File: src/rtl/memory_access_responder_pkg.sv
// Shared types for the load/store responder: request modes, FSM states,
// RV32I width codes and a legality check for the funct3 field.
package JZJCoreFTypes;

  typedef enum logic [1:0] {
    MEM_NOP   = 2'd0,
    MEM_LOAD  = 2'd1,
    MEM_STORE = 2'd2
  } MemoryMode_t;

  typedef enum logic [2:0] {
    MA_IDLE,
    MA_READ,
    MA_EXTRACT,
    MA_MERGE,
    MA_WRITE,
    MA_DONE,
    MA_ERROR
  } MemAccessState_t;

  localparam logic [2:0] F3_B  = 3'b000;
  localparam logic [2:0] F3_H  = 3'b001;
  localparam logic [2:0] F3_W  = 3'b010;
  localparam logic [2:0] F3_BU = 3'b100;
  localparam logic [2:0] F3_HU = 3'b101;

  function automatic logic f3_legal(
    input MemoryMode_t mode,
    input logic [2:0]  f3
  );
    logic ok;
    ok = 1'b0;
    unique case (1'b1)
      (f3 == F3_B), (f3 == F3_H), (f3 == F3_W): ok = 1'b1;
      (f3 == F3_BU), (f3 == F3_HU): ok = (mode == MEM_LOAD);
      default: ok = 1'b0;
    endcase
    return ok;
  endfunction

endpackage

File: src/rtl/memory_byte_lane_unit.sv
// Byte/half lane steering: extends the addressed lane of a RAM word for loads
// and splices store data into the addressed lane for sub-word stores.
module memory_byte_lane_unit
  import JZJCoreFTypes::*;
(
  input  logic [2:0]  funct3,
  input  logic [1:0]  addr,
  input  logic [31:0] ram_rdata,
  input  logic [31:0] storeData,
  output logic [31:0] load_word,
  output logic [31:0] store_word
);

  logic [4:0]  shamt;
  logic [31:0] shifted;
  logic [7:0]  byte_v;
  logic [15:0] half_v;

  assign shamt   = {addr, 3'b000};
  assign shifted = ram_rdata >> shamt;
  assign byte_v  = shifted[7:0];
  assign half_v  = addr[1] ? ram_rdata[31:16] : ram_rdata[15:0];

  always_comb begin
    load_word = ram_rdata;
    unique case (1'b1)
      (funct3 == F3_B):  load_word = {{24{byte_v[7]}}, byte_v};
      (funct3 == F3_BU): load_word = {24'h0, byte_v};
      (funct3 == F3_H):  load_word = {{16{half_v[15]}}, half_v};
      (funct3 == F3_HU): load_word = {16'h0, half_v};
      default:           load_word = ram_rdata;
    endcase
  end

  always_comb begin
    store_word = storeData;
    unique case (1'b1)
      (funct3 == F3_B):
        store_word = (ram_rdata & ~(32'h0000_00FF << shamt))
                   | ({24'h0, storeData[7:0]} << shamt);
      (funct3 == F3_H):
        store_word = addr[1]
          ? {storeData[15:0], ram_rdata[15:0]}
          : {ram_rdata[31:16], storeData[15:0]};
      default:
        store_word = storeData;
    endcase
  end

endmodule

File: src/rtl/memory_access_responder.sv
// Load/store responder on a word-wide single-port RAM without byte enables.
// Ports: clock/reset, request bundle in, loadData + status out, RAM side.
module memory_access_responder
  import JZJCoreFTypes::*;
#(
  parameter int          RAM_WORDS  = 4096,
  parameter logic [31:0] RESET_LOAD = 32'h0,
  localparam int         AW         = $clog2(RAM_WORDS)
) (
  input  logic          clock,
  input  logic          reset,
  input  logic          memoryRequest,
  input  MemoryMode_t   memoryMode,
  input  logic [2:0]    funct3,
  input  logic [31:0]   address,
  input  logic [31:0]   storeData,
  output logic [31:0]   loadData,
  output logic          memoryBusy,
  output logic          memoryDone,
  output logic          memoryUnalignedAccess,
  output logic          memoryBadFunct3,
  output logic [AW-1:0] ram_addr,
  output logic [31:0]   ram_wdata,
  output logic          ram_we,
  input  logic [31:0]   ram_rdata
);

  MemAccessState_t state, state_nx;
  MemoryMode_t     mode_q;
  logic [2:0]      f3_q;
  logic [AW+1:0]   addr_q;
  logic [31:0]     sdata_q;

  logic        accept;
  logic        bad_f3;
  logic        misal;
  logic [31:0] load_word;
  logic [31:0] store_word;
  logic        unused_addr;

  // Address bits above the RAM depth are dropped: accesses wrap.
  assign unused_addr = ^address[31:AW+2];

  assign accept = memoryRequest
               && (state == MA_IDLE)
               && (memoryMode != MEM_NOP);

  // Bad funct3 takes precedence; alignment is judged only for legal widths.
  assign bad_f3 = !f3_legal(memoryMode, funct3);

  always_comb begin
    misal = 1'b0;
    unique case (1'b1)
      (funct3[1:0] == 2'b01): misal = address[0];
      (funct3[1:0] == 2'b10): misal = |address[1:0];
      default:                misal = 1'b0;
    endcase
    if (bad_f3) misal = 1'b0;
  end

  memory_byte_lane_unit u_lane (
    .funct3     (f3_q),
    .addr       (addr_q[1:0]),
    .ram_rdata  (ram_rdata),
    .storeData  (sdata_q),
    .load_word  (load_word),
    .store_word (store_word)
  );

  always_ff @(posedge clock or negedge reset) begin
    if (!reset) begin
      state   <= MA_IDLE;
      mode_q  <= MEM_NOP;
      f3_q    <= 3'b000;
      addr_q  <= '0;
      sdata_q <= 32'h0;
    end else begin
      state <= state_nx;
      if (accept) begin
        mode_q  <= memoryMode;
        f3_q    <= funct3;
        addr_q  <= address[AW+1:0];
        sdata_q <= storeData;
      end
    end
  end

  always_ff @(posedge clock or negedge reset) begin
    if (!reset) begin
      loadData              <= RESET_LOAD;
      memoryUnalignedAccess <= 1'b0;
      memoryBadFunct3       <= 1'b0;
    end else begin
      if (state == MA_EXTRACT) loadData <= load_word;
      if (accept && bad_f3) memoryBadFunct3 <= 1'b1;
      if (accept && misal) memoryUnalignedAccess <= 1'b1;
    end
  end

  always_comb begin
    state_nx = state;
    unique case (state)
      MA_IDLE: begin
        if (accept) begin
          if (bad_f3 || misal)
            state_nx = MA_ERROR;
          else if (memoryMode == MEM_STORE && funct3 == F3_W)
            state_nx = MA_WRITE;
          else
            state_nx = MA_READ;
        end
      end
      MA_READ:
        state_nx = (mode_q == MEM_LOAD) ? MA_EXTRACT : MA_MERGE;
      MA_EXTRACT: state_nx = MA_DONE;
      MA_MERGE:   state_nx = MA_DONE;
      MA_WRITE:   state_nx = MA_DONE;
      MA_DONE:    state_nx = MA_IDLE;
      MA_ERROR:   state_nx = MA_ERROR;
      default:    state_nx = MA_IDLE;
    endcase
  end

  always_comb begin
    ram_we    = 1'b0;
    ram_wdata = 32'h0;
    unique case (state)
      MA_WRITE: begin
        ram_we    = 1'b1;
        ram_wdata = sdata_q;
      end
      MA_MERGE: begin
        ram_we    = 1'b1;
        ram_wdata = store_word;
      end
      default: begin
        ram_we    = 1'b0;
        ram_wdata = 32'h0;
      end
    endcase
  end

  assign ram_addr   = addr_q[AW+1:2];
  assign memoryBusy = (state != MA_IDLE);
  assign memoryDone = (state == MA_DONE);

endmodule
File: config.mk
export PLATFORM = asap7
export DESIGN_NAME = memory_access_responder
export DESIGN_NICKNAME = d
export VERILOG_FILES = /design/src/rtl/memory_access_responder_pkg.sv /design/src/rtl/memory_byte_lane_unit.sv /design/src/rtl/memory_access_responder.sv
export SDC_FILE = /design/constraint.sdc
export NUM_CORES = 1
export LEC_CHECK = 0
export ABC_AREA = 1
export BUFFER_PORTS_ARGS = -buffer_cell BUFx4_ASAP7_75t_R
export CORE_MARGIN = 1
export CORE_UTILIZATION = 56
export CORNER = WC
export CTS_CLUSTER_DIAMETER = 25
export CTS_CLUSTER_SIZE = 28
export DETAILED_ROUTE_END_ITERATION = 8
export GPL_TIMING_DRIVEN = 0
export PLACE_DENSITY = 0.89
export SYNTH_ARGS = -nofsm -noshare
export SYNTH_HDL_FRONTEND = slang
export SYNTH_SLANG_ARGS = --single-unit
File: constraint.sdc
# times in ps, capacitances in fF
create_clock -name clock -period 440 [get_ports clock]
set_input_delay 44 -clock clock [delete_from_list [all_inputs] [get_ports clock]]
set_output_delay 44 -clock clock [all_outputs]
set_load 5 [all_outputs]
==> results of run 1 <==
## cell usage after synthesis
cell type	number
BUFx2	57
OR2x2	1
AO21x1	95
XNOR2x2	1
AND2x2	38
AND2x4	1
OA21x2	76
OAI22x1	5
OAI21x1	75
AO22x1	8
NAND3x1	2
NAND2x1	105
INVx2	3
DFFASRHQNx1	88
BUFx12f	1
NOR2x1	150
NOR2x2	2
OR3x1	14
AOI21x1	48
NAND2x2	3
INVx4	1
BUFx3	5
INVx1	119
BUFx6f	6
AND3x1	15
TIEHIx1	1
BUFx4f	2
## worst max-delay path, stage by stage (launching register included)
cell,delay [ps]
DFFASRHQNx1,108
AND2x2,54
NAND2x1,47
INVx3,33
BUFx4f,48
NAND2x1,26
NAND2x1,17
BUFx4,48
## flip-flops by register name, indices dropped and copies added, names as in the netlist
name / flops
loadData: 32
sdata_q: 32
addr_q: 14
f3_q: 3
state: 3
mode_q: 2
memoryBadFunct3: 1
memoryUnalignedAccess: 1
## how the worst max path moves through the flow
| stage | depth (start not counted) | slack, ps | start | endpoint |
|---|---|---|---|---|
| 5_1_grt | 9 | -105 | addr_q[1] | ram_wdata[12] |
| 3_5_place_dp | 8 | -50 | f3_q[2] | ram_wdata[31] |
| 4_1_cts | 8 | -102 | addr_q[1] | ram_wdata[23] |
| 2_1_floorplan | 7 | 12 | f3_q[2] | ram_wdata[31] |
| 6_report | 7 | -90 | state[1] | ram_wdata[22] |
| 3_3_place_gp | 8 | -49 | f3_q[2] | ram_wdata[31] |
## through the flow
stage                     power [mW]    util  std cells  setup TNS [ps]  cell area, µm²
after global routing           2.017  0.8010       1418           -3050           148.9
after detailed placement       1.632  0.7009       1275           -1126           130.3
final                          1.962  0.8010       1418           -2589           148.9
after CTS                      1.857  0.7633       1364           -3032           141.9
after global placement         1.620  0.7009       1275           -1067           130.3
after floorplan                1.362       -       1009               0           110.4
## kinds of logic after synthesis
group / Yosys count / share of synthesized area
compound gates: 307 / 0.3019
xor+xnor: 1 / 0.001504
buf+inv: 194 / 0.1072
flops: 88 / 0.3128
other cells: 1 / 0.0004102
simple gates: 331 / 0.2762
## power breakdown
group	leakage, nW	switching, mW	internal (mW)	total (mW)
combinational	1530	0.795	0.655	1.45
sequential	219	0.0674	0.325	0.393
clock	31.0	0.0776	0.0401	0.118
total	1780	0.940	1.02	1.96
## timing repair
item,in CTS,in global routing
setup buffers,15,15
setup endpoints to repair,43,61
pin swaps,11,24
endpoints found under the hold margin,53,53
resized for setup,140,62
gates cloned,3,3
hold buffers,55,36
## metal layers
metal / vias up / track usage / wire [µm]
M1: 3619 / - / -
M6: 2 / 0 / 1
M5: 6 / 0.04676 / 141
M7: - / 0 / 4
M3: 1010 / 0.2797 / 1543
M2: 5054 / 0.3176 / 925
M4: 141 / 0.04246 / 503
## layout make-up
type,count,area [µm²]
Buffer,70,8.675
Clock buffer,9,0.9185
Clock inverter,7,1.268
Fill cell,789,36.99
Inverter,123,5.672
Multi-Input combinational cell,639,63.03
Sequential cell,88,33.36
Tap cell,100,2.916
Tie cell,88,3.849
Timing Repair Buffer,294,29.22
==> metrics.cfg, run 1 <==
[status]
violations = setup timing
status = finished, violations left

[drt]
wl_mm = 3.119
firstDrtPassIters = 4
drc = 0
dr_total_vias = 9832
ant_nets = 0
via_per_inst = 6.934
drt-initial-drc-count = 212
wl_per_cell_um = 2.200

[finish]
drive_gt1_frac = 0.4029
layout_commonest_cell = NOR2x1
final_cell_mix = 150 x NOR2x1, 144 x BUFx4, 138 x BUFx2
synthToLayoutAreaGrowth_pct = 39.64
fin_nets = 1417
n_antenna_cell = 0

[worst_hold_path]
hold_depth = 3
hold_end = sdata_q[7]
hp-start = storeData[7]
holdCritPathClass = input port to flip-flop

[timing]
hold_viol = 0
setup_slack_ps = -89.88
holdWs_ps = 4.691
setup_viol = 32
fmax_mhz = 1887
drv_slew = 0
worst_slew_pin_slew_ps = 134.0
rsz0062_at_grt = true
slew_headroom = 0.5812
period_needed_ps = 529.9
finalCritPeriodShare = 1.204
finalClockSkew_ps = 8.211

[yosys]
synth_cells = 922
netlist_area_um2 = 106.6
synth.distinct_cells = 27
avgSynthCellArea_um2 = 0.1157
netlist.area_leader.share = 0.3128
synth_area_leaders = DFFASRHQNx1 31%, NOR2x1 12%, NAND2x1 8.6%, OAI21x1 8.2%, AO21x1 7.8%
ys_seq_area_frac = 0.3128
synth_seq_cells = 88
yosysWarnings = 1
post-synth-top-area-cell = DFFASRHQNx1

[setup_path]
crit_path_max_fanout = 10
required_ps = 396
reg2reg_to = sdata_q[31]
ff2ff_setup_slack_ps = 9
endpoint_kind = primary output
r2r_cells = 7
critical_path_class = flip-flop to primary output
arrival_ps = 486
start_kind = flip-flop
r2r-start = state[2]

[global_route]
globalRouteOverflowTotal = 0
grt_max_degree = 89
grt_use_total = 0.1401
grt_pass1_wl_mm = 4.412
grt_pass1_vias = 8742

[placement]
port_buffers = 166
dp_hpwl_mm = 2.177
place.gp.congestion = 0.6519
dpl_worst_slack_ps = -49.66

[power]
p_leak_nw = 1783
powerDensity_mw_per_mm2 = 13180
vdd_drop_max_mv = 4.610

[die]
die_y_um = 15.80
fp.dieW_um = 15.80
coreArea_um2 = 185.9
floorplan.die_area_um2 = 249.6
placement_rows = 50
io_pins = 185
initial_core_util = 0.5736

[clocking]
cts_max_path_buffers = 2
clock-root-buffer = BUFx4
cts_tree = built
cts_sinks = 88
htree_levels = 3
insertion_delay_ps = 101
cts-buffers-inserted = 9
clk_pin_slew_ps = 47

[run]
drv_cap = 0

Power figures use the tool's default switching activity.
==> inputs of run 2 (changes only) <==
CELL_PAD_IN_SITES_DETAIL_PLACEMENT = 1   (was unset)
CELL_PAD_IN_SITES_GLOBAL_PLACEMENT = 1   (was unset)
CORE_UTILIZATION = 43   (was 56)
==> run 2 against run 1 <==
  * Global-route usage down 0.82 points
  * Via count about the same
  * Design area increased by 0.90%
  * Core utilization fell by 19 points
  * Sequential cell count unchanged
  * Combinational power rose by 3%
  * Critical path type unchanged
  * Highest routed layer is now M5
  * Register-to-register slack barely moved
  * Sequential share of layout area is 0.20 points lower
  * Power rose by 2.4%
  * First-iteration DRC count fell by 50%
  * The run still ends with setup timing unresolved
  * Hold slack lost 1.2 ps
==> metrics.cfg, run 2 (same netlist as run 1, synthesis figures left out) <==
[status]
status = finished, violations left  ; unchanged
violations = setup timing  ; unchanged

[setup_path]
r2r_cells = 9  ; was 7
endpoint_kind = primary output  ; unchanged
path_depth = 9  ; was 7
crit_top_cell = BUFx12f  ; was NAND2x1
crit_buf_inv = 4  ; was 3
slowest_delay_ps = 103  ; was 108 ps
crit_path_max_fanout = 7  ; was 10
arrival_ps = 493  ; was 486 ps
reg2reg_to = loadData[10]  ; was sdata_q[31]
r2r-start = state[0]  ; was state[2]
required_ps = 396  ; about the same
critical_path_class = flip-flop to primary output  ; unchanged
ff2ff_setup_slack_ps = 11  ; was 9 ps
start_kind = flip-flop  ; unchanged
cpMaxStageDelayCell = DFFASRHQNx1  ; unchanged
cp_cell_sequence = BUFx3 > BUFx12f > BUFx12f > NAND2x2 > NOR2x1 > OA21x2 > OAI21x1 > NAND2x1 > BUFx6f  ; was AND2x2 > NAND2x1 > INVx3 > BUFx4f > NAND2x1 > NAND2x1 > BUFx4
cpLargestDelayFamily = buffers and inverters  ; was simple AND/OR/NAND/NOR gates

[placement]
dp_hpwl_mm = 2.498  ; was 2.177 mm
port_buffers = 166  ; unchanged
placed_cells = 1291  ; was 1,275
dpl_worst_slack_ps = -57.30  ; was -49.66 ps
place.gp.congestion = 0.6023  ; was 0.6519

[timing]
setup_viol = 33  ; was 32
slew_headroom = 0.5555  ; was 0.5812
setup_slack_ps = -96.62  ; was -89.88 ps
drv_slew = 0  ; unchanged
finalCritPeriodShare = 1.220  ; was 1.204
fmax_mhz = 1864  ; was 1887 MHz
period_needed_ps = 536.6  ; was 529.9 ps
hold_viol = 0  ; unchanged
finalClockSkew_ps = 9.941  ; was 8.211 ps
worst_slew_pin_slew_ps = 142.2  ; was 134.0 ps
rsz0062_at_grt = true  ; unchanged

[die]
die_y_um = 17.75  ; was 15.80 µm
placement_rows = 58  ; was 50
floorplan.die_area_um2 = 315.0  ; was 249.6 µm²
initial_core_util = 0.4333  ; was 0.5736
coreArea_um2 = 246.1  ; was 185.9 µm²
fp.dieW_um = 17.75  ; was 15.80 µm
io_pins = 185  ; unchanged

[clocking]
clk_pin_slew_ps = 52  ; was 47 ps
htree_levels = 3  ; unchanged
cts_sinks = 88  ; unchanged
cts_tree = built  ; unchanged
insertion_delay_ps = 102  ; was 101 ps
cts_max_path_buffers = 2  ; unchanged
clock-root-buffer = BUFx4  ; unchanged
cts-buffers-inserted = 9  ; unchanged

[worst_hold_path]
holdCritPathClass = input port to flip-flop  ; unchanged
hp-start = storeData[17]  ; was storeData[7]
hold_depth = 3  ; unchanged
hold_end = sdata_q[17]  ; was sdata_q[7]

[finish]
reg_top3 = loadData: 32 flops, sdata_q: 32 flops, addr_q: 14 flops  ; unchanged
n_antenna_cell = 0  ; unchanged
synthToLayoutAreaGrowth_pct = 40.89  ; was 39.64%
final_cell_mix = 148 x NOR2x1, 141 x BUFx4, 133 x BUFx2  ; was 150 x NOR2x1, 144 x BUFx4, 138 x BUFx2
multi_input_area_um2 = 63.20  ; was 63.03 µm²
final_cells = 1437  ; was 1,418
drive_gt1_frac = 0.4065  ; was 0.4029
fillers = 1908  ; was 789
fin_nets = 1420  ; was 1,417
regArea_um2 = 33.36  ; unchanged
layout_commonest_cell = NOR2x1  ; unchanged

[drt]
wl_mm = 3.583  ; was 3.119 mm
dr_total_vias = 9825  ; was 9,832
drc = 0  ; unchanged
via_per_inst = 6.837  ; was 6.934
firstDrtPassIters = 4  ; unchanged
wl_per_cell_um = 2.493  ; was 2.200 µm
drt-initial-drc-count = 107  ; was 212
ant_nets = 0  ; unchanged

[global_route]
globalRouteOverflowTotal = 0  ; unchanged
grt_pass1_wl_mm = 5.254  ; was 4.412 mm
grt_max_degree = 89  ; unchanged
grt_pass1_vias = 9401  ; was 8,742
grt_use_total = 0.1319  ; was 0.1401

[power]
p_leak_nw = 1808  ; was 1783 nW
vdd_drop_max_mv = 5.128  ; was 4.610 mV
powerDensity_mw_per_mm2 = 13370  ; was 13,180 mW/mm²
total_power_mw = 2.009  ; was 1.962 mW

[run]
drv_cap = 0  ; unchanged

## run 2: cell types whose count changed in the layout (fill, tap and decap cells not counted), sizes merged
cell / delta
BUF: +3
## run 2: worst max-delay path by stage
stage,start,to,slack (ps)
3_5_place_dp,f3_q[2],ram_wdata[31],-57
6_report,addr_q[1],ram_wdata[13],-97
3_3_place_gp,f3_q[2],ram_wdata[31],-55
2_1_floorplan,f3_q[2],ram_wdata[31],12
4_1_cts,addr_q[1],ram_wdata[10],-94
5_1_grt,addr_q[1],ram_wdata[10],-110
## run 2: area by class of cell
| type | count | share of cell area |
|---|---|---|
| plain buffers | 70 | 0.05910 |
| clock buffers | 9 | 0.006114 |
| clock inverters | 7 | 0.007666 |
| inverters | 123 | 0.03775 |
| multi-input cells | 639 | 0.4207 |
| flip-flops and latches | 88 | 0.2220 |
| well taps | 116 | 0.02251 |
| tie cells | 88 | 0.02562 |
| repair buffers | 297 | 0.1985 |
## run 2: worst register-to-register path: stages (launching register included)
cell         delay, ps
DFFASRHQNx1        106
BUFx3               39
BUFx2               39
INVx3               19
OR2x2               35
NOR2x2              41
BUFx2               53
OAI21x1             14
NOR2x1              30
AOI21x1             21
## run 2: layer usage
metal / wire [µm] / GRT usage / vias up
M2: 1221 / 0.2843 / 5314
M4: 386 / 0.03679 / 128
M3: 1830 / 0.2827 / 758
M6: 0 / 0 / 0
M5: 146 / 0.03715 / 0
M1: - / - / 3625
M7: 0 / 0 / -
## run 2: stage by stage
stage | setup TNS [ps] | hold slack [ps] | area (µm²) | utilization
2_1_floorplan | 0 | 15.75 | 110.4 | -
6_report | -2663 | 3.497 | 150.2 | 0.6106
3_5_place_dp | -1432 | 92.55 | 130.8 | 0.5314
3_3_place_gp | -1339 | 92.09 | 130.8 | 0.5314
5_1_grt | -3190 | -1.242 | 150.2 | 0.6106
4_1_cts | -2763 | 0.1418 | 146.6 | 0.5957
## run 2: report_power, final
group	internal [mW]	switching, mW
Sequential	0.325	0.0697
Combinational	0.679	0.817
Clock	0.0383	0.0773
## run 2: what timing repair did
item / 4_1_cts / 5_1_grt
hold buffers: 66 / 12
gates resized for setup: 188 / 34
pin swaps: 31 / 19
endpoints found under the hold margin: 53 / 28
cloned: 6 / 3
setup buffers: 32 / 11
endpoints found under the setup margin: 54 / 104
==> inputs of run 3 (changes only) <==
SETUP_SLACK_MARGIN = 50.0   (was unset)
==> run 3 against run 2 <==
  * The run still ends with setup timing unresolved
  * Sequential power increased by 1%
  * Global-route usage is 1.3 points higher
  * Critical path depth up 1
  * Critical path type unchanged
  * Critical endpoint is now ram_wdata[14]
  * Highest routed layer unchanged
==> metrics.cfg, run 3 (same netlist as run 1, synthesis figures left out) <==
[timing]
finalCritPeriodShare = 1.249  ; was 1.220
setup_tns_ps = -3821  ; was -2663 ps
period_needed_ps = 549.4  ; was 536.6 ps
slew_headroom = 0.5542  ; was 0.5555
rsz0062_at_grt = true  ; unchanged
worst_slew_pin_slew_ps = 142.6  ; was 142.2 ps
holdWs_ps = 2.963  ; was 3.497 ps
finalClockSkew_ps = 10.27  ; was 9.941 ps
drv_slew = 0  ; unchanged
fmax_mhz = 1820  ; was 1864 MHz
hold_viol = 0  ; unchanged
setup_viol = 62  ; was 33
setup_slack_ps = -109.4  ; was -96.62 ps

[clocking]
htree_levels = 3  ; unchanged
cts_sinks = 88  ; unchanged
cts_max_path_buffers = 2  ; unchanged
clock-root-buffer = BUFx4  ; unchanged
cts-buffers-inserted = 9  ; unchanged
cts_tree = built  ; unchanged
insertion_delay_ps = 104  ; was 102 ps
clk_pin_slew_ps = 54  ; was 52 ps

[setup_path]
arrival_ps = 505  ; was 493 ps
endpoint_kind = primary output  ; unchanged
required_ps = 396  ; about the same
slowest_delay_ps = 106  ; was 103 ps
critical_path_class = flip-flop to primary output  ; unchanged
crit_path_max_fanout = 5  ; was 7
start_kind = flip-flop  ; unchanged
cpMaxStageDelayCell = DFFASRHQNx1  ; unchanged
ff2ff_setup_slack_ps = -37  ; was 11 ps
cp_cell_sequence = BUFx3 > INVx5 > BUFx12f > BUFx12f > NAND2x1 > OAI21x1 > AO21x1 > OAI21x1 > NAND2x2 > BUFx6f  ; was BUFx3 > BUFx12f > BUFx12f > NAND2x2 > NOR2x1 > OA21x2 > OAI21x1 > NAND2x1 > BUFx6f

[die]
initial_core_util = 0.4333  ; unchanged
die_y_um = 17.75  ; unchanged
coreArea_um2 = 246.1  ; unchanged
fp.dieW_um = 17.75  ; unchanged
floorplan.die_area_um2 = 315.0  ; unchanged
placement_rows = 58  ; unchanged
io_pins = 185  ; unchanged

[finish]
final_util = 0.6440  ; was 0.6106
stdcell_area_um2 = 158.5  ; was 150.2 µm²
final_cell_mix = 141 x NOR2x1, 141 x BUFx4, 128 x BUFx2  ; was 148 x NOR2x1, 141 x BUFx4, 133 x BUFx2
reg_top3 = loadData: 32 flops, sdata_q: 32 flops, addr_q: 14 flops  ; unchanged
n_antenna_cell = 0  ; unchanged
synthToLayoutAreaGrowth_pct = 48.62  ; was 40.89%
fin_nets = 1448  ; was 1,420
final_cells = 1465  ; was 1,437
drive_gt1_frac = 0.4537  ; was 0.4065

[global_route]
grt_max_degree = 89  ; unchanged
globalRouteOverflowTotal = 0  ; unchanged
grt_pass1_wl_mm = 5.734  ; was 5.254 mm
grt_use_total = 0.1448  ; was 0.1319
grt_pass1_vias = 9818  ; was 9,401

[placement]
dp_hpwl_mm = 2.529  ; was 2.498 mm
place.gp.congestion = 0.5954  ; was 0.6023
place_area_um2 = 133.1  ; was 130.8 µm²
port_buffers = 166  ; unchanged
placed_cells = 1291  ; unchanged
dpl_worst_slack_ps = -24.26  ; was -57.30 ps

[status]
violations = setup timing  ; unchanged
status = finished, violations left  ; unchanged

[drt]
drt-initial-drc-count = 116  ; was 107
drc = 0  ; unchanged
via_per_inst = 7.315  ; was 6.837
ant_nets = 0  ; unchanged
wl_per_cell_um = 2.883  ; was 2.493 µm
wl_mm = 4.224  ; was 3.583 mm
firstDrtPassIters = 4  ; unchanged
dr_total_vias = 10720  ; was 9,825

[power]
p_leak_nw = 2056  ; was 1808 nW
powerDensity_mw_per_mm2 = 13700  ; was 13,370 mW/mm²
vdd_drop_max_mv = 5.493  ; was 5.128 mV
total_power_mw = 2.172  ; was 2.009 mW

[worst_hold_path]
holdCritPathClass = input port to flip-flop  ; unchanged

[run]
drv_cap = 0  ; unchanged

==> run 3: cell count changes in the layout (fill, tap and decap cells not counted), moves of 3 or more <==
| cell | before | now |
|---|---|---|
| NAND2x1 | 84 | 44 |
| NAND2x2 | 24 | 64 |
| BUFx12f | 14 | 29 |
| BUFx3 | 16 | 31 |
| BUFx6f | 57 | 64 |
| NOR2x1 | 148 | 141 |
| NOR2x2 | 4 | 11 |
| BUFx2 | 133 | 128 |
| BUFx4f | 13 | 9 |
| INVx8 | 0 | 3 |
==> run 3: critical path: cells and delay by family (launching register included) <==
kind	cells	cell delay, ps
flip-flops	1	106
AND/OR/NAND/NOR	2	41
AO/OA/AOI/OAI	3	90
buffers and inverters	5	157
==> run 3: path summary, 6_finish.rpt <==
check | start | to | cells past startpoint
min in group asynchronous | reset | sdata_q[17] | 4
max | addr_q[1] | ram_wdata[14] | 10
max in group asynchronous | reset | sdata_q[3] | 4
min | storeData[30] | sdata_q[30] | 3
min reg2reg | memoryBadFunct3 | memoryBadFunct3 | 2
max reg2reg | addr_q[1] | loadData[25] | 10
==> run 3: layer usage <==
layer  vias up  routed length, µm  GRT usage
M2        5879               1362     0.3057
M6           0                  0          0
M1        3681                  -          -
M5           0                193    0.04311
M7           -                  0          0
M3         980               2200     0.3142
M4         176                468    0.04010
==> run 3: area by class of cell <==
class / count / area, µm²
Clock buffer: 9 / 0.9185
Inverter: 123 / 5.672
Clock inverter: 7 / 1.064
Sequential cell: 88 / 33.36
Fill cell: 1927 / 87.60
Buffer: 71 / 10.31
Tie cell: 88 / 3.849
Multi-Input combinational cell: 639 / 66.09
Tap cell: 116 / 3.383
Timing Repair Buffer: 324 / 33.84
==> run 3: power breakdown <==
| part | internal [mW] | leakage (nW) | total (mW) | switching, mW |
|---|---|---|---|---|
| combinational | 0.759 | 1810 | 1.65 | 0.890 |
| clock | 0.0396 | 30.5 | 0.123 | 0.0829 |
| sequential | 0.325 | 219 | 0.399 | 0.0740 |
| total | 1.12 | 2060 | 2.17 | 1.05 |
==> run 3: timing repair <==
| action | 4_1_cts | 5_1_grt |
|---|---|---|
| setup buffers | 43 | 12 |
| hold endpoints to repair | 52 | 41 |
| setup endpoints to repair | 116 | 96 |
| gates cloned | 13 | 3 |
| hold buffers | 62 | 23 |
| pin swaps | 100 | 41 |
| resized for setup | 249 | 38 |
